**src/rtl/vga_sync_gen.sv**
```systemverilog
// VGA raster timing: cascaded pixel/line counters with registered sync, video-enable,
// coordinate and strobe outputs. Define VGA_FRAME_CNT_EN to add the frame_cnt output.
module vga_sync_gen #(
  parameter int unsigned H_ACTIVE = 640,
  parameter int unsigned H_FP     = 16,
  parameter int unsigned H_SYNC   = 96,
  parameter int unsigned H_BP     = 48,
  parameter int unsigned V_ACTIVE = 480,
  parameter int unsigned V_FP     = 10,
  parameter int unsigned V_SYNC   = 2,
  parameter int unsigned V_BP     = 33,
  parameter int unsigned SYNC_POL = 0,
  parameter int unsigned FRAME_W  = 8
) (
  input  logic       clk,
  input  logic       clr,
  output logic       hsync,
  output logic       vsync,
  output logic       video_on,
  output logic [9:0] x,
  output logic [9:0] y,
  output logic       line_start,
  output logic       frame_start
`ifdef VGA_FRAME_CNT_EN
  ,
  output logic [FRAME_W-1:0] frame_cnt
`endif
);

  localparam int unsigned H_TOTAL = H_ACTIVE + H_FP + H_SYNC + H_BP;
  localparam int unsigned V_TOTAL = V_ACTIVE + V_FP + V_SYNC + V_BP;

  localparam logic [9:0] H_LAST     = 10'(H_TOTAL - 1);
  localparam logic [9:0] V_LAST     = 10'(V_TOTAL - 1);
  localparam logic [9:0] H_VIS_END  = 10'(H_ACTIVE);
  localparam logic [9:0] V_VIS_END  = 10'(V_ACTIVE);
  localparam logic [9:0] H_SYNC_BEG = 10'(H_ACTIVE + H_FP);
  localparam logic [9:0] H_SYNC_END = 10'(H_ACTIVE + H_FP + H_SYNC);
  localparam logic [9:0] V_SYNC_BEG = 10'(V_ACTIVE + V_FP);
  localparam logic [9:0] V_SYNC_END = 10'(V_ACTIVE + V_FP + V_SYNC);

  // Level driven on hsync/vsync while the pulse is asserted.
  localparam logic SYNC_ACT = (SYNC_POL != 0);

  logic [9:0] hcnt, vcnt;
  logic       h_wrap, v_wrap;

  logic       video_nxt, hsync_nxt, vsync_nxt, line_nxt, frame_nxt;

  assign h_wrap = (hcnt == H_LAST);
  assign v_wrap = (vcnt == V_LAST);

  // NOTE: clr is asynchronous, so it appears in the sensitivity list; all state
  // updates use non-blocking assignments so every register samples pre-edge values.
  always_ff @(posedge clk or posedge clr) begin
    if (clr) begin
      hcnt <= '0;
      vcnt <= '0;
    end else begin
      if (h_wrap) begin
        hcnt <= '0;
        if (v_wrap) vcnt <= '0;
        else        vcnt <= vcnt + 10'd1;
      end else begin
        hcnt <= hcnt + 10'd1;
      end
    end
  end

  // Decode the current counter position; registering it below keeps every output
  // one cycle behind the counters and aligned with x/y.
  always_comb begin
    video_nxt = (hcnt < H_VIS_END) && (vcnt < V_VIS_END);
    hsync_nxt = ((hcnt >= H_SYNC_BEG) && (hcnt < H_SYNC_END)) ? SYNC_ACT : ~SYNC_ACT;
    vsync_nxt = ((vcnt >= V_SYNC_BEG) && (vcnt < V_SYNC_END)) ? SYNC_ACT : ~SYNC_ACT;
    line_nxt  = (hcnt == 10'd0);
    frame_nxt = (hcnt == 10'd0) && (vcnt == 10'd0);
  end

  always_ff @(posedge clk or posedge clr) begin
    if (clr) begin
      x           <= '0;
      y           <= '0;
      video_on    <= 1'b0;
      hsync       <= ~SYNC_ACT;
      vsync       <= ~SYNC_ACT;
      line_start  <= 1'b0;
      frame_start <= 1'b0;
    end else begin
      x           <= hcnt;
      y           <= vcnt;
      video_on    <= video_nxt;
      hsync       <= hsync_nxt;
      vsync       <= vsync_nxt;
      line_start  <= line_nxt;
      frame_start <= frame_nxt;
    end
  end

`ifdef VGA_FRAME_CNT_EN
  // Steps on the same edge that registers frame_start, so it reads 1 in the first frame.
  always_ff @(posedge clk or posedge clr) begin
    if (clr)            frame_cnt <= '0;
    else if (frame_nxt) frame_cnt <= frame_cnt + 1'b1;
  end
`else
  // FRAME_W only sizes the optional counter; a zero width is never meaningful.
  if (FRAME_W == 0) begin : g_frame_w_zero
  end
`endif

endmodule

```
**config.mk**
```make
export PLATFORM = asap7
export DESIGN_NAME = vga_sync_gen
export DESIGN_NICKNAME = d
export VERILOG_FILES = /design/src/rtl/vga_sync_gen.sv
export SDC_FILE = /design/constraint.sdc
export NUM_CORES = 1
export LEC_CHECK = 0
export BUFFER_PORTS_ARGS = -buffer_cell BUFx4_ASAP7_75t_R
export CAP_MARGIN = 20
export CORE_MARGIN = 2
export CORE_UTILIZATION = 54
export CORNER = TC
export CTS_BUF_LIST = BUFx8_ASAP7_75t_R
export CTS_CLUSTER_DIAMETER = 40
export DETAILED_ROUTE_END_ITERATION = 16
export GPL_ROUTABILITY_DRIVEN = 0
export PLACE_DENSITY = 0.79
export SYNTH_ARGS = -nofsm -noshare
export SYNTH_HDL_FRONTEND = slang
export SYNTH_SLANG_ARGS = --single-unit
```
**constraint.sdc**
```tcl
# times in ps, capacitances in fF
create_clock -name clk -period 329 [get_ports clk]
set_input_delay 32.9 -clock clk [delete_from_list [all_inputs] [get_ports clk]]
set_output_delay 32.9 -clock clk [all_outputs]
set_load 3 [all_outputs]
```
**After elaboration in Yosys (flattened, before gate mapping)**

Cells that the tools add are included.

- Add/sub/neg operators: 2
- Magnitude comparators: 6
- Equality and inequality tests: 2
- Multiplexer cells: 4
- Reductions and logical operators: 6

Operators by type and width:

| cell | number |
|---|---|
| adder 10 x 1 -> 10 bit, second input constant | 2 |
| == test 10 bit, second input constant | 2 |
| logical NOT 10 bit | 2 |
| less-than comparator 10 bit, second input constant | 2 |
| less-than comparator 10 x 9 -> 1 bit, second input constant | 2 |
| two-way mux 10 bit | 2 |
| >= comparator 10 bit, second input constant | 1 |
| >= comparator 10 x 9 -> 1 bit, second input constant | 1 |
| logical AND 1 bit | 4 |
| two-way mux 1 bit | 2 |

- Register bits: 45
- Input port bits: 2

**Longest topological paths before layout**

Gate-level depths: netlist of the first run.

- Depth after elaboration: 3
- Depth in mapped cells: 7
- Mapped depth without buffers: 4

**Worst setup path after synthesis of the first run**

Ideal clock, no wire load.

- Kind: reg2reg
- From: register hcnt[0]
- To: register vcnt[3]
- Setup time: 8.5 ps
- Data arrival time: 315.2 ps
- Required time: 320.5 ps
- Slack: 5.3 ps
- Cell stages (with the launch flop): 7
- Path buffers: 2
- Clock period less this slack: 323.7 ps
- Path through: DFFASRHQNx1 OR5x1 BUFx6f OR5x1 BUFx6f OR5x1 OA211x2

- Longest elaborated chain between the ends: 1

RTL lines:

| what | RTL line | RTL |
|---|---|---|
| start, declared | 45 | `logic [9:0] hcnt, vcnt;` |
| start signal, assigned | 65 | `hcnt <= hcnt + 10'd1;` |
| == test 10 bit | 50 | `assign h_wrap = (hcnt == H_LAST);` |
| end signal, assigned | 63 | `else vcnt <= vcnt + 10'd1;` |
| end, declared | 45 |  |

No other way between the ends.
A chain may end at the register's enable or synchronous reset.

**Worst setup path after layout of the first run**

- From: register hcnt[4]
- To: register vcnt[3]

The elaborated chain is that of the path after synthesis.

==> results.json, run 1 <==
{
  "status": "complete, no violations",
  "wl_m2_um": 165,
  "wl_m3_um": 226,
  "drt_iter0_markers": 50,
  "cpMostUsedCell": "OR5x1",
  "path_clk_slew_ps": 16,
  "die_area_um2": 126,
  "tns_ps": 0,
  "vias_per_cell": 5.60,
  "cts-buffers-inserted": 5,
  "area_delta_synth_final_pct": 26.4,
  "antenna_cells": 0,
  "dpl.hpwl_um": 346,
  "num_vias": 1747,
  "ant_nets": 0,
  "grt_pass1_wl_um": 735,
  "critPathArrivalTime_ps": 350,
  "htree_num_levels": 2,
  "maxCapViolCount": 0,
  "hp-class": "in2async",
  "multi_input_area_um2": 8.18,
  "ir_drop_uv": 2430,
  "r2r_slack_ps": 20,
  "path_class": "reg2reg",
  "wl_m4_um": 41,
  "pre_cts_slack_ps": 22.9,
  "layout_common_cells": "INVx1 (49), DFFASRHQNx1 (45), TIEHIx1 (45)",
  "cts.sinks": 45,
  "avgSynthCellArea_um2": 0.158,
  "relSlewSlack": 0.698,
  "synthCells": 179,
  "cp_slowest_stage_delay_ps": 84,
  "wire_per_inst_um": 1.42,
  "r2r_cells": 4,
  "timing.hold.ws_ps": 12.1,
  "setup_slack_ps": 20.3,
  "routed_wl_um": 444,
  "endpoint": "vcnt[3]",
  "layout-drive-gt1-share": 0.242,
  "crit_start": "hcnt[4]",
  "nFillCells": 275,
  "synth_seq_cells": 45,
  "cp_max_fo": 10,
  "ys_warn_count": 1,
  "leakagePower_nw": 28.0,
  "hold_viol": 0,
  "syn-cell-area_um2": 28.2,
  "final_common_cell": "INVx1",
  "fp.dieH_um": 11.2,
  "postCtsSetupRepairBufs": 0,
  "route.detailed.drc": 0,
  "ios": 27,
  "clkLatencyLatePin_ps": 48,
  "die_w_um": 11.2,
  "hold_buffers": 0,
  "regArea_um2": 17.1,
  "cts_tree": "done",
  "cts_resized": 0,
  "cp_slowest_cell": "OR5x1",
  "totalPowerFinal_w": 0.000215,
  "first_pass_iters": 2,
  "seq_area_frac_synth": 0.604,
  "critPathRequiredTime_ps": 371,
  "yosysUniqueCellTypes": 23,
  "grt_pass1_vias": 1563,
  "grtUsageTotal": 0.0459,
  "fin_skew_ps": 2.55,
  "grt_max_degree": 25,
  "drv_slew": 0,
  "cp_top_family": "simple AND/OR/NAND/NOR gates",
  "rows": 26,
  "cts_buffer_depth": 2,
  "endpoint_kind": "flop",
  "fin_nets": 262,
  "gr-total-overflow": 0,
  "initial_core_util": 0.564,
  "cp.depth": 4,
  "critPathLaunchType": "flop",
  "period_share": 0.938,
  "r2r_end": "vcnt[3]",
  "cts_root_buf": "BUFx8",
  "fin_crit_ps": 309,
  "path_cells": "OR5x1 > OR5x1 > OR5x1 > OA211x2",
  "port_buffers": 26,
  "coreArea_um2": 50.0,
  "worstMarginPinSlew_ps": 96.5,
  "crit_buf_inv": 0,
  "worstReg2RegStart": "hcnt[4]",
  "setup_viol": 0,
  "rsz0062_at_grt": "no",
  "clock.fmax_mhz": 3240,
  "power_density_nw_per_um2": 6030
}
-- kinds of logic after synthesis --
group	synth area share
compound gates	0.0429
xor+xnor	0.0511
buf+inv	0.104
flops	0.604
other cells	0.00155
simple gates	0.196
-- metal layers --
| metal | vias up | track usage | share of wire |
|---|---|---|---|
| M7 | - | 0 | 0 |
| M6 | 0 | 0 | 0 |
| M5 | 0 | 0.0155 | 0.025 |
| M4 | 17 | 0.0202 | 0.092 |
| M3 | 86 | 0.0903 | 0.51 |
| M2 | 965 | 0.0984 | 0.37 |
| M1 | 679 | - | - |
-- synthesized netlist by cell type --
cell,count,area share
OR3x1,11,0.034
BUFx6f,3,0.015
DFFASRHQNx1,45,0.60
OA211x2,3,0.012
OR2x2,1,0.0031
AND5x1,4,0.017
TIEHIx1,1,0.0015
NAND2x1,4,0.012
NOR3x1,3,0.017
BUFx2,5,0.013
AO21x1,6,0.019
XNOR2x2,8,0.045
AND3x1,6,0.019
OAI21x1,2,0.0083
INVx1,49,0.076
NAND3x1,1,0.0057
AND4x1,4,0.014
XOR2x2,1,0.0057
AND2x2,4,0.012
NOR2x1,5,0.015
OR4x1,7,0.025
OA21x2,1,0.0036
OR5x1,5,0.021
-- through the flow --
stage	cells	cell area (µm²)	util
2_1_floorplan	223	30.2	-
3_3_place_gp	305	34.6	0.691
3_5_place_dp	305	34.6	0.691
4_1_cts	312	35.7	0.713
5_1_grt	312	35.7	0.713
6_report	312	35.7	0.713
-- flip-flops by register name, indices dropped and copies added (netlist names) --
register     count
x               10
frame_start      1
line_start       1
vcnt            10
video_on         1
vsync            1
hcnt            10
hsync            1
y               10
-- worst min-delay path by stage --
stage               startpoint          to  slack [ps]  cells past startpoint
global route               clr  line_start          12                      2
global placement       vcnt[8]        y[8]          64                      1
floorplan              vcnt[8]        y[8]          59                      1
detailed placement     vcnt[8]        y[8]          63                      1
finish                     clr        x[2]          12                      2
CTS                        clr        x[2]          13                      2
-- where the power goes --
part	internal, W	leakage (nW)	switching (W)
Combinational	0.000000554	19.7	0.00000688
Clock	0.0000625	1.46	0.0000482
Sequential	0.0000968	6.88	0
Total	0.000160	28.0	0.0000551
-- final cells by class --
type,instances,area share
sequential,45,0.478
tie,45,0.0552
timing repair buffer,38,0.104
inverter,49,0.0605
multi-input combinational,76,0.229
clock buffer,6,0.0294
tap,52,0.0425
clock inverter,1,0.00123
(Power assumes the default switching activity.)
==> run 2: changes to the inputs <==
--- a/config.mk
+++ b/config.mk
@@ -14,7 +14,7 @@
 export CTS_CLUSTER_DIAMETER = 40
 export DETAILED_ROUTE_END_ITERATION = 16
 export GPL_ROUTABILITY_DRIVEN = 0
-export PLACE_DENSITY = 0.79
+export PLACE_DENSITY = 0.87
 export SYNTH_ARGS = -nofsm -noshare
 export SYNTH_HDL_FRONTEND = slang
 export SYNTH_SLANG_ARGS = --single-unit
==> run 2 against run 1 <==
Total power fell by 2.6%. First-iteration DRC count fell by 44%. Non-clock buffer count rose by 1. Clock skew fell by 0.39 ps. Critical path depth did not move. Final cell count rose by 0.64%. Sequential power barely moved. Largest cell class unchanged. Largest power group unchanged. Highest routed layer unchanged.
==> results.json, run 2 (synthesis gave the netlist of run 1 again) <==
{
  "status": "complete, no violations",
  "fin_crit_ps": 309,
  "tns_ps": 0,
  "port_buffers": 26,
  "die_w_um": 11.2,
  "die_area_um2": 126,
  "cts_root_buf": "BUFx8",
  "area_delta_synth_final_pct": 26.5,
  "period_share": 0.938,
  "final_cells": 314,
  "p_int_w": 0.000151,
  "path_class": "reg2reg",
  "regArea_um2": 17.1,
  "hold_buffers": 0,
  "postCtsSetupRepairBufs": 0,
  "critPathLaunchType": "flop",
  "drv_slew": 0,
  "p_sw_frac": 0.277,
  "ir_drop_uv": 1820,
  "hold_viol": 0,
  "coreArea_um2": 50.0,
  "totalPowerFinal_w": 0.000209,
  "fin_nets": 263,
  "ios": 27,
  "clkLatencyLatePin_ps": 48,
  "htree_num_levels": 2,
  "power_density_nw_per_um2": 5860,
  "power_frac_comb": 0.036,
  "pre_cts_slack_ps": 22.7,
  "routed_wl_um": 476,
  "p_clk_frac": 0.502,
  "cpMostUsedCell": "OR5x1",
  "route.detailed.drc": 0,
  "grt_pass1_vias": 1684,
  "wl_m3_um": 254,
  "wire_per_inst_um": 1.52,
  "gr-total-overflow": 0,
  "initial_core_util": 0.564,
  "nFillCells": 247,
  "crit_buf_inv": 0,
  "hp-class": "in2async",
  "first_pass_iters": 3,
  "cts.sinks": 45,
  "critPathArrivalTime_ps": 351,
  "r2r_cells": 4,
  "worstReg2RegStart": "hcnt[4]",
  "switching_power_w": 0.0000581,
  "seqPwrFrac": 0.462,
  "place_inst": 306,
  "worstMarginPinSlew_ps": 139,
  "layout_common_cells": "INVx1 (49), DFFASRHQNx1 (45), TIEHIx1 (45)",
  "wl_m4_um": 53,
  "cts_tree": "done",
  "leakagePower_nw": 28.1,
  "grt_pass1_wl_um": 791,
  "dpl.hpwl_um": 375,
  "cts_buffer_depth": 2,
  "cts-buffers-inserted": 5,
  "r2r_slack_ps": 20,
  "setup_viol": 0,
  "cp_slowest_stage_delay_ps": 83,
  "path_cells": "OR5x1 > OR5x1 > OR5x1 > OA211x2",
  "ant_nets": 0,
  "wl_m2_um": 152,
  "rsz0062_at_grt": "no",
  "cts_resized": 0,
  "final_common_cell": "INVx1",
  "relSlewSlack": 0.564,
  "setup_slack_ps": 20.5,
  "grtUsageTotal": 0.0489,
  "drt_iter0_markers": 28,
  "clock.fmax_mhz": 3240,
  "cp_slowest_cell": "OR5x1",
  "fp.dieH_um": 11.2,
  "fin_skew_ps": 2.16,
  "timing.hold.ws_ps": 16.9,
  "num_vias": 1802,
  "layout-drive-gt1-share": 0.248,
  "grt_max_degree": 32,
  "cp_max_fo": 10,
  "path_clk_slew_ps": 16,
  "critPathRequiredTime_ps": 371,
  "multi_input_area_um2": 8.18,
  "antenna_cells": 0,
  "rows": 26,
  "maxCapViolCount": 0,
  "vias_per_cell": 5.74,
  "endpoint_kind": "flop",
  "top_layer_used": "M5",
  "cp_top_family": "simple AND/OR/NAND/NOR gates",
  "r2r_end": "vcnt[3]"
}
[run 2: per-layer routing]
metal	track usage	up-vias
M1	-	682
M2	0.0976	977
M3	0.107	121
M4	0.0151	22
M5	0.0172	0
M6	0	0
M7	0	-
[run 2: layout make-up]
class | instances | area share
sequential | 45 | 0.478
tap | 52 | 0.0425
multi-input combinational | 76 | 0.229
tie | 45 | 0.0551
inverter | 49 | 0.0604
clock buffer | 5 | 0.0245
clock inverter | 3 | 0.00449
timing repair buffer | 39 | 0.106
[run 2: power groups by stage]
stage / combinational, W / sequential (W) / clock (W)
2_1_floorplan: 0.00000615 / 0.0000993 / 0
4_1_cts: 0.00000736 / 0.0000968 / 0.000105
3_3_place_gp: 0.00000730 / 0.0000992 / 0
5_1_grt: 0.00000822 / 0.0000966 / 0.000111
6_report: 0.00000754 / 0.0000968 / 0.000105
3_5_place_dp: 0.00000736 / 0.0000992 / 0
[run 2: worst max-delay path by stage]
stage                  from       to  cells past startpoint
CTS                 hcnt[4]  vcnt[3]                      4
finish              hcnt[4]  vcnt[3]                      4
detailed placement  hcnt[4]  vcnt[3]                      4
floorplan           hcnt[0]  vcnt[3]                      6
global placement    hcnt[4]  vcnt[3]                      4
global route        hcnt[3]  vcnt[3]                      4
[run 2: per-stage QoR]
stage,cell area (µm²),util
final,35.7,0.714
after global routing,35.7,0.714
after CTS,35.7,0.714
after global placement,34.7,0.693
after floorplan,30.2,-
after detailed placement,34.7,0.693
==> run 3: changes to the inputs <==
--- a/config.mk
+++ b/config.mk
@@ -8,13 +8,13 @@
 export BUFFER_PORTS_ARGS = -buffer_cell BUFx4_ASAP7_75t_R
 export CAP_MARGIN = 20
 export CORE_MARGIN = 2
-export CORE_UTILIZATION = 54
+export CORE_UTILIZATION = 59
 export CORNER = TC
 export CTS_BUF_LIST = BUFx8_ASAP7_75t_R
 export CTS_CLUSTER_DIAMETER = 40
 export DETAILED_ROUTE_END_ITERATION = 16
 export GPL_ROUTABILITY_DRIVEN = 0
-export PLACE_DENSITY = 0.87
+export PLACE_DENSITY = 0.9
 export SYNTH_ARGS = -nofsm -noshare
 export SYNTH_HDL_FRONTEND = slang
 export SYNTH_SLANG_ARGS = --single-unit
==> constraint.sdc (replaced) <==
# times in ps, capacitances in fF
create_clock -name clk -period 330 [get_ports clk]
set_input_delay 33 -clock clk [delete_from_list [all_inputs] [get_ports clk]]
set_output_delay 33 -clock clk [all_outputs]
set_load 3 [all_outputs]
==> run 3 against run 2 <==
Critical path depth is the same. Design area is essentially flat. Count of clock-buffer cells in the layout increased by 1. Flip-flop and latch count did not move. Die area decreased by 5.5%. Register-to-register slack is essentially flat. Via count increased by 1.5%. Final cell count is 0.96% lower. Critical endpoint unchanged.
==> results.json, run 3 (synthesis gave the netlist of run 1 again) <==
{
  "wire_per_inst_um": 1.54,
  "htree_num_levels": 2,
  "drv_slew": 0,
  "die_area_um2": 119,
  "grtUsageTotal": 0.0504,
  "path_class": "reg2reg",
  "ios": 27,
  "ir_drop_uv": 2610,
  "gr-total-overflow": 0,
  "drt_iter0_markers": 92,
  "critPathLaunchType": "flop",
  "antenna_cells": 0,
  "clock.fmax_mhz": 3220,
  "vias_per_cell": 5.88,
  "fin_skew_ps": 2.97,
  "rows": 25,
  "grt_pass1_wl_um": 789,
  "power_density_nw_per_um2": 6090,
  "cts.sinks": 45,
  "cts-buffers-inserted": 5,
  "fp.dieH_um": 10.9,
  "wl_m2_um": 162,
  "nFillCells": 219,
  "clkLatencyLatePin_ps": 48,
  "fin_crit_ps": 310,
  "leakagePower_nw": 28.1,
  "status": "complete, no violations",
  "pre_cts_slack_ps": 24.5,
  "num_vias": 1829,
  "final_common_cell": "INVx1",
  "path_clk_slew_ps": 16,
  "layout_common_cells": "INVx1 (49), DFFASRHQNx1 (45), TIEHIx1 (45)",
  "cts_resized": 0,
  "ant_nets": 0,
  "critPathArrivalTime_ps": 352,
  "routed_wl_um": 479,
  "endpoint_kind": "flop",
  "period_share": 0.941,
  "wl_m3_um": 261,
  "postCtsSetupRepairBufs": 0,
  "setup_viol": 0,
  "route.detailed.drc": 0,
  "hp-class": "in2async",
  "grt_max_degree": 32,
  "layout-drive-gt1-share": 0.245,
  "area_delta_synth_final_pct": 26.4,
  "port_buffers": 26,
  "hold_viol": 0,
  "rsz0062_at_grt": "no",
  "die_w_um": 10.9,
  "initial_core_util": 0.610,
  "tns_ps": 0,
  "wl_m4_um": 41,
  "dpl.hpwl_um": 375,
  "cts_root_buf": "BUFx8",
  "maxCapViolCount": 0,
  "hold_buffers": 0,
  "relSlewSlack": 0.583,
  "grt_pass1_vias": 1660,
  "critPathRequiredTime_ps": 372,
  "fin_nets": 262,
  "cp_max_fo": 8,
  "worstMarginPinSlew_ps": 133,
  "coreArea_um2": 46.3,
  "first_pass_iters": 3,
  "setup_slack_ps": 19.6,
  "cts_buffer_depth": 2,
  "cts_tree": "done"
}
-- run 3: where the power goes --
group	total (W)	switching, W	leakage, nW	internal (W)
clock network	0.000113	0.0000499	1.53	0.0000635
logic	0.00000752	0.00000694	19.7	0.000000555
registers	0.0000964	0	6.88	0.0000964
total	0.000217	0.0000569	28.1	0.000160
-- run 3: metal layers --
| metal | up-vias | part of all wire | track usage |
|---|---|---|---|
| M1 | 680 | - | - |
| M2 | 1009 | 0.34 | 0.104 |
| M3 | 122 | 0.54 | 0.107 |
| M4 | 18 | 0.086 | 0.0163 |
| M5 | 0 | 0.027 | 0.0160 |
| M6 | 0 | 0 | 0 |
| M7 | - | 0 | 0 |
-- run 3: critical path, cell delays in order (launching register included) --
cell and delay (ps):
DFFASRHQNx1 72, OR5x1 55, OR5x1 75, OR5x1 60, OA211x2 42
-- run 3: area by class of cell --
class | count | area (µm²) | share of cell area
Clock buffer | 6 | 1.05 | 0.0294
Sequential cell | 45 | 17.1 | 0.478
Tie cell | 45 | 1.97 | 0.0551
Tap cell | 50 | 1.46 | 0.0408
Clock inverter | 2 | 0.117 | 0.00327
Inverter | 49 | 2.16 | 0.0605
Multi-Input combinational cell | 76 | 8.18 | 0.229
Timing Repair Buffer | 38 | 3.70 | 0.104
-- run 3: path summary, 6_finish.rpt --
path                                 to  depth (start not counted)  slack, ps    start
worst min-delay path               x[2]                          2         20      clr
min in group clk                   y[8]                          1         65  vcnt[8]
worst min register to register     y[8]                          1         65  vcnt[8]
worst max-delay path            vcnt[3]                          4         20  hcnt[3]
worst max register to register  vcnt[3]                          4         20  hcnt[3]
max in group asynchronous          x[8]                          3        230      clr
-- run 3: metrics by stage --
| stage | utilization | hold WS, ps | power, W | cell area [µm²] | cells |
|---|---|---|---|---|---|
| final | 0.771 | 19.6 | 0.000217 | 35.7 | 311 |
| after global routing | 0.771 | 22.5 | 0.000224 | 35.7 | 311 |
| after CTS | 0.771 | 21.9 | 0.000218 | 35.7 | 311 |
| after detailed placement | 0.746 | 64.8 | 0.000106 | 34.5 | 303 |
| after global placement | 0.746 | 63.9 | 0.000106 | 34.5 | 303 |
| after floorplan | - | 58.9 | 0.000105 | 30.2 | 223 |
